<file path="config.mk">
export PLATFORM = asap7
export DESIGN_NAME = divider
export DESIGN_NICKNAME = d
export VERILOG_FILES = /design/src/rtl/divider_pkg.sv /design/src/rtl/divider_div_step.sv /design/src/rtl/divider.sv
export SDC_FILE = /design/constraint.sdc
export NUM_CORES = 1
export LEC_CHECK = 0
export BUFFER_PORTS_ARGS = -buffer_cell BUFx4_ASAP7_75t_R
export CAP_MARGIN = 25
export CELL_PAD_IN_SITES_DETAIL_PLACEMENT = 0
export CELL_PAD_IN_SITES_GLOBAL_PLACEMENT = 2
export CORE_MARGIN = 1
export CORE_UTILIZATION = 36
export CORNER = BC
export CTS_BUF_LIST = BUFx8_ASAP7_75t_R
export CTS_CLUSTER_DIAMETER = 10
export DETAILED_ROUTE_END_ITERATION = 10
export GPL_ROUTABILITY_DRIVEN = 0
export GPL_TIMING_DRIVEN = 0
export PLACE_DENSITY = 0.8
export SYNTH_ARGS = -nofsm -noshare
export SYNTH_HDL_FRONTEND = slang
export SYNTH_SLANG_ARGS = --single-unit
</file>
<file path="constraint.sdc">
# times in ps, capacitances in fF
create_clock -name clock -period 290 [get_ports clock]
set_clock_uncertainty 15 [all_clocks]
set_input_delay 29 -clock clock [delete_from_list [all_inputs] [get_ports clock]]
set_output_delay 29 -clock clock [all_outputs]
set_load 2 [all_outputs]
</file>
<file path="src/rtl/divider_pkg.sv">
// Shared types and constants for the 16-by-8 restoring divider.
package divider_pkg;

    localparam int DIVIDEND_W = 16;
    localparam int DIVISOR_W  = 8;
    localparam int N_STEPS    = 8;

    typedef enum logic [1:0] {
        IDLE     = 2'b00,
        CALC     = 2'b01,
        WAIT_RFD = 2'b10,
        OUT      = 2'b11
    } state_t;

endpackage

</file>
<file path="src/rtl/divider_div_step.sv">
// One restoring step: shift the partial remainder left, subtract the
// divisor from the high half when it fits, and shift in the quotient bit.
module div_step
    import divider_pkg::*;
(
    input  logic [DIVIDEND_W-1:0] i_rem,
    input  logic [DIVISOR_W-1:0]  i_div,
    output logic [DIVIDEND_W-1:0] o_rem
);

    logic [DIVISOR_W:0]   w_hi;
    logic [DIVISOR_W-1:0] w_diff;

    // High half of the 17-bit shifted value; bit 8 is the carried-out MSB.
    assign w_hi   = {i_rem[15:8], i_rem[7]};
    assign w_diff = w_hi[7:0] - i_div;

    always_comb begin
        if (w_hi >= {1'b0, i_div}) begin
            o_rem = {w_diff, i_rem[6:0], 1'b1};
        end else begin
            o_rem = {i_rem[14:0], 1'b0};
        end
    end

endmodule

</file>
<file path="src/rtl/divider.sv">
// Sequential 16/8 restoring divider with /dav-rfd handshakes.
// Optional overflow pre-check and ovf port: define DIVIDER_OVF_EN.
module divider
    import divider_pkg::*;
(
    input  logic                  clock,
    input  logic                  reset,
    input  logic [DIVIDEND_W-1:0] data_in,
    input  logic [DIVISOR_W-1:0]  divisor_in,
    input  logic                  dav_in_,
    output logic                  rfd_in,
    output logic [DIVISOR_W-1:0]  quot_out,
    output logic [DIVISOR_W-1:0]  rem_out,
    output logic                  dav_out_,
    input  logic                  rfd_q,
    input  logic                  rfd_r
`ifdef DIVIDER_OVF_EN
    ,
    output logic                  ovf
`endif
);

    state_t                r_state;
    logic [DIVIDEND_W-1:0] r_rem;
    logic [DIVISOR_W-1:0]  r_div;
    logic [2:0]            r_count;
    logic                  r_rfd_in;
    logic                  r_dav_out_;
    logic [DIVIDEND_W-1:0] w_next_rem;

`ifdef DIVIDER_OVF_EN
    logic r_ovf;
    logic w_ovf;

    assign w_ovf = (divisor_in == '0) || (data_in[15:8] >= divisor_in);
    assign ovf   = r_ovf;
`endif

    div_step u_step (
        .i_rem (r_rem),
        .i_div (r_div),
        .o_rem (w_next_rem)
    );

    // Results live in the partial-remainder register itself.
    assign quot_out = r_rem[7:0];
    assign rem_out  = r_rem[15:8];
    assign rfd_in   = r_rfd_in;
    assign dav_out_ = r_dav_out_;

    always_ff @(posedge clock) begin
        if (reset) begin
            r_state    <= IDLE;
            r_rem      <= '0;
            r_div      <= '0;
            r_count    <= '0;
            r_rfd_in   <= 1'b1;
            r_dav_out_ <= 1'b1;
`ifdef DIVIDER_OVF_EN
            r_ovf      <= 1'b0;
`endif
        end else begin
            unique case (r_state)
                IDLE: begin
                    if (!dav_in_) begin
                        r_rfd_in <= 1'b0;
                        r_div    <= divisor_in;
                        r_count  <= '0;
`ifdef DIVIDER_OVF_EN
                        if (w_ovf) begin
                            r_rem   <= 16'h00FF;
                            r_ovf   <= 1'b1;
                            r_state <= WAIT_RFD;
                        end else begin
                            r_rem   <= data_in;
                            r_ovf   <= 1'b0;
                            r_state <= CALC;
                        end
`else
                        r_rem   <= data_in;
                        r_state <= CALC;
`endif
                    end
                end
                CALC: begin
                    r_rem   <= w_next_rem;
                    r_count <= r_count + 3'd1;
                    if (r_count == 3'(N_STEPS - 1)) begin
                        r_state <= WAIT_RFD;
                    end
                end
                WAIT_RFD: begin
                    if (rfd_q && rfd_r) begin
                        r_dav_out_ <= 1'b0;
                        r_state    <= OUT;
                    end
                end
                OUT: begin
                    // Held until both consumers drop and the producer releases.
                    if (!rfd_q && !rfd_r && dav_in_) begin
                        r_dav_out_ <= 1'b1;
                        r_rfd_in   <= 1'b1;
                        r_state    <= IDLE;
                    end
                end
                default: r_state <= IDLE;
            endcase
        end
    end

endmodule

</file>
# Word level (Yosys, flattened, before mapping)
# Index checks and enable logic that the tools add are counted.
totals:
  wordCells: 47
  input_bits: 29
  regBits: 31
  output_inout_bits: 18
classes:
  bitwise: 1
  reduce_logical: 14
  order_cmp: 1
  addsub: 2
  n_eq_ne: 8
  n_mux: 15
op_table:
  columns: ["cell", "count"]
  rows:
  - ["$mux W16", 2]
  - ["$pmux W16 S2", 1]
  - ["$ge A9 B8 Y1", 1]
  - ["$mux W2", 4]
  - ["$ne A2 B2 Y1 const B", 4]
  - ["$pmux W2 S4", 1]
  - ["$sub A8 B8 Y8", 1]
  - ["$pmux W3 S2", 1]
  - ["$reduce_and A3 Y1", 2]
  - ["$reduce_bool A2 Y1", 3]
  - ["$eq A2 B2 Y1 const B", 2]
  - ["$pmux W1 S2", 2]
  - ["$reduce_and A2 Y1", 2]
  - ["$reduce_and A4 Y1", 1]
  - ["$add A3 B1 Y3 const B", 1]
  - ["$eq A3 B3 Y1 const B", 1]
  - ["$logic_and A1 B1 Y1", 3]
  - ["$mux W1", 3]
  - ["$mux W3", 1]
  - ["$eq A2 B1 Y1 const B", 1]
  - ["$logic_not A1 Y1", 2]
  - ["$logic_not A2 Y1", 1]
  - ["$not A1 Y1", 1]

# Depth between registers and ports, before layout
# Gate-level depths: netlist of the first run.
depth:
  depth_word: 5
  depth_mapped: 10
  depth_no_buf: 9

# Hierarchy
# From an unflattened synthesis of the first run, not the netlist that was laid out.
unflattened:
  hier_cells: 260
  area_unflattened_um2: 30.268
by_module_without_submodules:
  columns: ["module", "area_each_um2", "seq_area_each_um2", "n_inst", "cells_each"]
  rows:
  - ["divider", 21.987, 9.040, 1, 182]
  - ["div_step", 8.281, 0.000, 1, 78]

# Worst setup path before layout of the first run
# No wires, ideal clock.
synth_path:
  path_kind: "register to register"
  from: "register r_div[3]"
  to: "register r_rem[15]"
  t_arrival_ps: 208.9
  slack_ps: 56.0
  synth_period_minus_slack_ps: 234.0
  t_required_ps: 264.9
  n_path_buf: 0
  stages_incl_launch_ff: 8
  setup_time_ps: 10.1
  cell_sequence: "DFFHQNx1 > XNOR2x1 > OA211x2 > OA31x2 > AO21x2 > OR2x6 > OA21x2 > OA211x2"
synth_between:
  elab_chain_cells: 3
  word_cells_on_any_way: 4
  classes_between: "add/sub: 1; order compare: 1; mux: 2"
synth_rtl:
  columns: ["item", "line_no", "text"]
  rows:
  - ["start, declared", "divider.sv:25", "logic [DIVISOR_W-1:0] r_div;"]
  - ["start signal, assigned", "divider.sv:67", "r_div <= divisor_in;"]
  - ["$sub A8 B8 Y8 / $ge A9 B8 Y1 (equally long branches)", "divider_div_step.sv:16, divider_div_step.sv:19", null]
  - ["$mux W16 *", "divider_div_step.sv:19", "if (w_hi >= {1'b0, i_div}) begin"]
  - ["$pmux W16 S2 *", "divider.sv:63", "unique case (r_state)"]
  - ["end signal, assigned", "divider.sv:80", "r_rem <= data_in;"]
  - ["end signal, assigned", "divider.sv:86", "r_rem <= w_next_rem;"]
  - ["end, declared", "divider.sv:24", "logic [DIVIDEND_W-1:0] r_rem;"]
# Every way passes the cells marked *; elsewhere a longest branch is shown, timed or not.
# A chain may end at the register's enable or synchronous reset.

# Worst setup path after layout of the first run
# Same ends and word-level chain as after synthesis.

==> results.py, run 1 <==
metrics = {
    "logic_synthesis": {
        "yosysWarningCount": 1,
        "yosys_most_used_dff": "DFFHQNx1",
        "synth-seq-area-share_pct": 29.27,
        "synth_area_um2": 30.88,
        "synth_cells": 247,
        "ys_seq_elements": 31,
        "syn_nets": 277,
        "synth_area_per_cell_um2": 0.1250,
        "synth-async-reset-ratio_pct": 0,
        "ys_types": 39,
    },
    "run": {
        "max-cap-violations": 0,
    },
    "route": {
        "ant_nets": 0,
        "first_iter_violations": 38,
        "wl_per_cell_um": 1.905,
        "drc": 0,
        "vias": 2401,
        "firstDrtPassIters": 3,
        "wl_um": 705,
        "via_per_inst": 6.489,
    },
    "power_and_ir_drop": {
        "leakage_nw": 23.68,
        "power_density_nw_per_um2": 15770,
        "irDropWorstVdd_mv": 3.175,
    },
    "die": {
        "io_pins": 47,
        "dieWidth_um": 11.26,
        "std_cell_rows": 34,
        "die_y_um": 11.26,
        "core_um2": 84.77,
        "start_util_pct": 36.43,
        "dieArea_um2": 126.8,
    },
    "placement": {
        "io_buffer_count": 46,
        "dp_hpwl_um": 540.2,
        "place_ws_ps": 43.86,
        "placed_area_um2": 37.56,
    },
    "setup_path": {
        "cp_common_cell": "OA211x2",
        "cp.required_ps": 308,
        "path_cells": "XNOR2x1 > OA211x2 > OA31x2 > AO21x2 > OR2x6 > OA21x2 > OA211x2",
        "critical_path_class": "reg -> reg",
        "max_stage_delay_ps": 51,
        "startpoint_type": "flop",
        "cpMaxStageDelayCell": "DFFHQNx1",
        "crit_path_max_fanout": 6,
        "critical_path.top_delay_family": "compound AO/OA/AOI/OAI gates",
        "cp.arrival_ps": 260,
        "worstSetupEndpointType": "flop",
        "crit_buf_inv": 0,
    },
    "timing": {
        "hold_viol": 0,
        "setup_viol": 0,
        "rsz0062_at_grt": "false",
        "worst_slack_ps": 47.61,
        "relSlewSlack_pct": 83.47,
        "worst_slew_pin_slew_ps": 52.91,
        "fin_crit_ps": 242.4,
        "finalCritPeriodShare_pct": 83.58,
        "setup_tns_ps": 0,
        "timing.fmax_mhz": 4126,
        "slew_viol_final": 0,
    },
    "clocking": {
        "root_buffer": "BUFx8",
        "clk_latency_ps": 36,
        "cts_buffers": 5,
        "cts_max_path_buffers": 2,
        "clock_sinks": 31,
        "post-cts-setup-buffers": 0,
        "clk_pin_slew_ps": 11,
        "htreeDepth": 2,
        "tritoncts": "done",
    },
    "min_path": {
        "min_path_type": "in -> reg",
    },
    "cells_and_area": {
        "fin_area_um2": 38.90,
        "antenna_cells": 0,
        "fin_util_pct": 45.89,
        "layout_commonest_cell": "BUFx4",
        "synthToLayoutAreaGrowth_pct": 25.97,
        "fillers": 480,
        "nets": 331,
        "final_cell_mix": "BUFx4, DFFHQNx1, INVx1",
        "drive_gt1_share_pct": 46.36,
    },
    "run_status": {
        "outcome": "finished clean",
    },
    "grt": {
        "grt_pass1_wl_um": 1107,
        "grt_max_degree": 11,
        "grtUsageTotal_pct": 6.967,
        "grt-ovfl-total": 0,
        "grt_pass1_vias": 2313,
    },
}
[power breakdown]
| part | internal [mW] | total (mW) | switching (mW) | leakage [nW] |
|---|---|---|---|---|
| combinational | 0.133 | 0.244 | 0.112 | 17.7 |
| sequential | 0.182 | 0.198 | 0.0165 | 4.93 |
| clock | 0.109 | 0.171 | 0.0615 | 1.08 |
| total | 0.424 | 0.613 | 0.190 | 23.7 |
[sequential cells by signal, summed over array words and instances, names as in the netlist]
name / flops
r_state: 2
r_rem: 16
dav_out_: 1
r_count: 3
rfd_in: 1
r_div: 8
[what timing repair did]
item	4_1_cts	5_1_grt
hold endpoints to repair	1	0
hold buffers	1	0
gates resized for setup	0	0
[final timing paths]
path                         start                endpoint  slack, ps  depth (start not counted)
min reg2reg  r_rem[1]$_SDFFE_PP0P_   r_rem[1]$_SDFFE_PP0P_         28                          1
min                          reset   r_rem[0]$_SDFFE_PP0P_        0.9                          3
max reg2reg  r_div[3]$_SDFFE_PP0P_  r_rem[15]$_SDFFE_PP0P_         48                          7
max          r_div[3]$_SDFFE_PP0P_  r_rem[15]$_SDFFE_PP0P_         48                          7
[synthesized netlist by cell type (all sizes together), types with 3 or more instances]
library cell	count	area, um^2
NAND2	23	2.012
AOI21	5	0.5832
AOI211	7	1.225
AO21	22	1.939
OAI21	3	0.3499
AND2	7	0.6124
AND3	10	0.8748
OA211	20	2.333
OA21	17	1.735
DFFHQN	31	9.040
NOR2	3	0.3208
INV	31	1.429
OR3	11	0.9623
XNOR2	9	1.487
OA31	5	1.094
OR4	3	0.3062
OR2	6	0.6124
AO22	4	0.5249
BUF	14	1.035
[cells by family after synthesis]
family                     after synthesis  share of synthesized area (%)
adders and majority gates                3                          1.558
AOI/OAI and AO/OA                       90                          35.17
and+or+nand+nor                         68                          20.68
xor gates and xnor gates                10                          5.335
DFF                                     31                          29.27
buffers and inverters                   45                          7.979
[worst register-to-register path: cells and delay by family, from the launching register on]
kind / cells / stage delay [ps]
AOI/OAI and AO/OA: 5 / 126
DFF: 1 / 51
xor gates and xnor gates: 1 / 24
and+or+nand+nor: 1 / 24
[area by class of cell]
| cell class | count | area [um^2] | area share [%] |
|---|---|---|---|
| Inverter | 31 | 1.429 | 3.673 |
| Clock buffer | 7 | 1.225 | 3.148 |
| Timing Repair Buffer | 47 | 4.768 | 12.26 |
| Clock inverter | 1 | 0.04374 | 0.1124 |
| Sequential cell | 31 | 9.040 | 23.24 |
| Buffer | 14 | 1.035 | 2.661 |
| Tap cell | 68 | 1.983 | 5.097 |
| Multi-Input combinational cell | 171 | 19.38 | 49.81 |
[per-layer routing]
layer / up-vias / global-route usage [%] / wire length (um)
M7: - / 0 / 0
M4: 37 / 1.873 / 34
M1: 971 / - / -
M3: 83 / 13.59 / 340
M2: 1310 / 16.08 / 298
M5: 0 / 2.446 / 31
M6: 0 / 0 / 0
[stage by stage]
step                      cells  hold slack (ps)  total power, mW
after global routing        370            1.573           0.6323
after floorplan             247            18.11           0.3933
after global placement      361            27.23           0.4467
final                       370           0.9474           0.6134
after CTS                   370           0.1932           0.6170
after detailed placement    361            27.68           0.4468
Note: power is estimated with default switching activity, not from simulation.
==> run 2, diff against run 1 <==
--- a/config.mk
+++ b/config.mk
@@ -10,14 +10,14 @@
 export CELL_PAD_IN_SITES_DETAIL_PLACEMENT = 0
 export CELL_PAD_IN_SITES_GLOBAL_PLACEMENT = 2
 export CORE_MARGIN = 1
-export CORE_UTILIZATION = 36
+export CORE_UTILIZATION = 33
 export CORNER = BC
 export CTS_BUF_LIST = BUFx8_ASAP7_75t_R
 export CTS_CLUSTER_DIAMETER = 10
 export DETAILED_ROUTE_END_ITERATION = 10
 export GPL_ROUTABILITY_DRIVEN = 0
 export GPL_TIMING_DRIVEN = 0
-export PLACE_DENSITY = 0.8
+export PLACE_DENSITY = 0.78
 export SYNTH_ARGS = -nofsm -noshare
 export SYNTH_HDL_FRONTEND = slang
 export SYNTH_SLANG_ARGS = --single-unit
==> constraint.sdc (replaced) <==
# times in ps, capacitances in fF
create_clock -name clock -period 220 [get_ports clock]
set_clock_uncertainty 15 [all_clocks]
set_input_delay 22 -clock clock [delete_from_list [all_inputs] [get_ports clock]]
set_output_delay 22 -clock clock [all_outputs]
set_load 2 [all_outputs]
==> results.py, run 2 (same netlist as run 1, synthesis figures left out) <==
metrics = {
    "power_and_ir_drop": {
        "leakage_nw": 25.22,
        "p_sw_mw": 0.2539,
        "p_total_mw": 0.8171,
        "pwr-share-clk_pct": 24.9,
        "combPwrFrac_pct": 43.3,
        "p_int_mw": 0.5632,
        "irDropWorstVdd_mv": 4.532,
        "power_frac_seq_pct": 31.8,
        "swShare_pct": 31.07,
        "power_density_nw_per_um2": 20120,
    },
    "die": {
        "dieWidth_um": 11.67,
        "io_pins": 47,
        "dieArea_um2": 136.3,
        "start_util_pct": 34.00,
        "die_y_um": 11.67,
        "std_cell_rows": 35,
        "core_um2": 90.83,
    },
    "route": {
        "vias": 2504,
        "wl_per_cell_um": 1.849,
        "firstDrtPassIters": 3,
        "ant_nets": 0,
        "wl_um": 723,
        "via_per_inst": 6.404,
        "first_iter_violations": 54,
        "drc": 0,
    },
    "cells_and_area": {
        "largest_reg_flops": 16,
        "synthToLayoutAreaGrowth_pct": 31.54,
        "drive_gt1_share_pct": 51.09,
        "layout_commonest_cell": "BUFx4",
        "largest_register": "r_rem",
        "reg.largest.list": "r_rem: 16 flops, r_div: 8 flops, r_count: 3 flops",
        "nets": 350,
        "fin_util_pct": 44.72,
        "antenna_cells": 0,
        "final_cell_mix": "BUFx4, DFFHQNx1, INVx1",
        "fillers": 495,
    },
    "timing": {
        "timing.fmax_mhz": 4434,
        "relSlewSlack_pct": 84.15,
        "rsz0062_at_grt": "true",
        "slew_viol_final": 0,
        "hold_viol": 0,
        "worst_slack_ps": -5.547,
        "fin_crit_ps": 225.5,
        "timing.hold.ws_ps": 4.367,
        "setup_viol": 4,
        "finalCritPeriodShare_pct": 102.5,
        "worst_slew_pin_slew_ps": 50.71,
    },
    "setup_path": {
        "r2r_slack_ps": -6,
        "critical_path.top_delay_family": "compound AO/OA/AOI/OAI gates",
        "critical_path_class": "reg -> reg",
        "cp_common_cell": "OA211x2",
        "max_stage_delay_ps": 44,
        "crit_path_max_fanout": 5,
        "cp.required_ps": 238,
        "startpoint_type": "flop",
        "crit_buf_inv": 0,
        "worstSetupEndpointType": "flop",
        "path_cells": "XNOR2x1 > OA211x2 > OA31x2 > AO21x2 > OR2x6 > OA21x2 > OA211x2",
        "cp.arrival_ps": 244,
        "cpMaxStageDelayCell": "DFFHQNx1",
    },
    "grt": {
        "grt_max_degree": 11,
        "grt-ovfl-total": 0,
        "grt_pass1_wl_um": 1154,
        "grtUsageTotal_pct": 6.709,
        "grt_pass1_vias": 2429,
    },
    "placement": {
        "dp_hpwl_um": 549.4,
        "io_buffer_count": 46,
        "place_ws_ps": -21.83,
    },
    "run": {
        "max-cap-violations": 0,
    },
    "clocking": {
        "clk_pin_slew_ps": 11,
        "tritoncts": "done",
        "htreeDepth": 2,
        "cts_max_path_buffers": 2,
        "cts_buffers": 5,
        "root_buffer": "BUFx8",
        "clk_latency_ps": 36,
        "clock_sinks": 31,
    },
    "run_status": {
        "violations": "negative setup slack",
        "outcome": "finished with violations",
    },
    "min_path": {
        "min_path_type": "in -> reg",
    },
}
[run 2: cell types whose count changed in the layout (fill, tap and decap cells not counted)]
cell / delta
DFFHQNx2: +3
NOR2x2: +1
NOR2x1: -1
AND2x4: +1
DFFHQNx1: -3
BUFx8: -1
INVx2: +2
INVx1: -1
BUFx2: +8
BUFx6f: +1
BUFx3: +10
AND2x2: -1
[run 2: timing repair]
| action | in CTS | in global routing |
|---|---|---|
| hold endpoints to repair | 9 | 0 |
| setup buffers | 9 | 1 |
| setup endpoints to repair | 11 | 17 |
| hold buffers | 10 | 0 |
| cloned | 0 | 0 |
| resized for setup | 2 | 3 |
| pin swaps | 7 | 10 |
[run 2: power groups by stage]
stage	Clock (mW)	Combinational [mW]	Sequential (mW)
3_3_place_gp	0	0.323	0.267
2_1_floorplan	0	0.255	0.264
4_1_cts	0.209	0.351	0.260
6_report	0.204	0.353	0.260
3_5_place_dp	0	0.323	0.267
5_1_grt	0.215	0.368	0.261
[run 2: final timing paths]
kind | from | to | depth (start not counted)
max | r_rem[11]$_SDFFE_PP0P_ | r_rem[15]$_SDFFE_PP0P_ | 7
min | data_in[0] | r_rem[0]$_SDFFE_PP0P_ | 4
max reg2reg | r_rem[11]$_SDFFE_PP0P_ | r_rem[15]$_SDFFE_PP0P_ | 7
min reg2reg | r_rem[2]$_SDFFE_PP0P_ | r_rem[2]$_SDFFE_PP0P_ | 1
[run 2: worst reg2reg max path: cells and delay by family, from the launching register on]
kind / cells / stage delay (ps)
simple gates: 1 / 23
xor+xnor: 1 / 21
compound gates: 5 / 120
flops: 1 / 44
[run 2: area by class of cell]
type	instances	area (um^2)	area share, %
Clock buffer	6	1.050	2.584
Multi-Input combinational cell	171	19.49	47.99
Sequential cell	31	9.083	22.36
Inverter	31	1.443	3.553
Timing Repair Buffer	66	6.357	15.65
Clock inverter	2	0.1021	0.2513
Buffer	14	1.050	2.584
Tap cell	70	2.041	5.025
[run 2: per-layer routing]
layer / up-vias / wire length (um) / GRT usage, %
M1: 1008 / - / -
M2: 1348 / 309 / 14.88
M3: 111 / 341 / 13.42
M4: 37 / 43 / 2.010
M5: 0 / 29 / 2.265
M6: 0 / 0 / 0
M7: - / 0 / 0
[run 2: metrics by stage]
stage          area, um^2  std cells  TNS [ps]
2_1_floorplan       30.95        247    -40.98
3_3_place_gp        37.69        363    -137.6
3_5_place_dp        37.69        363    -138.1
4_1_cts             40.44        390    -25.85
5_1_grt             40.62        391    -55.05
6_report            40.62        391    -18.59
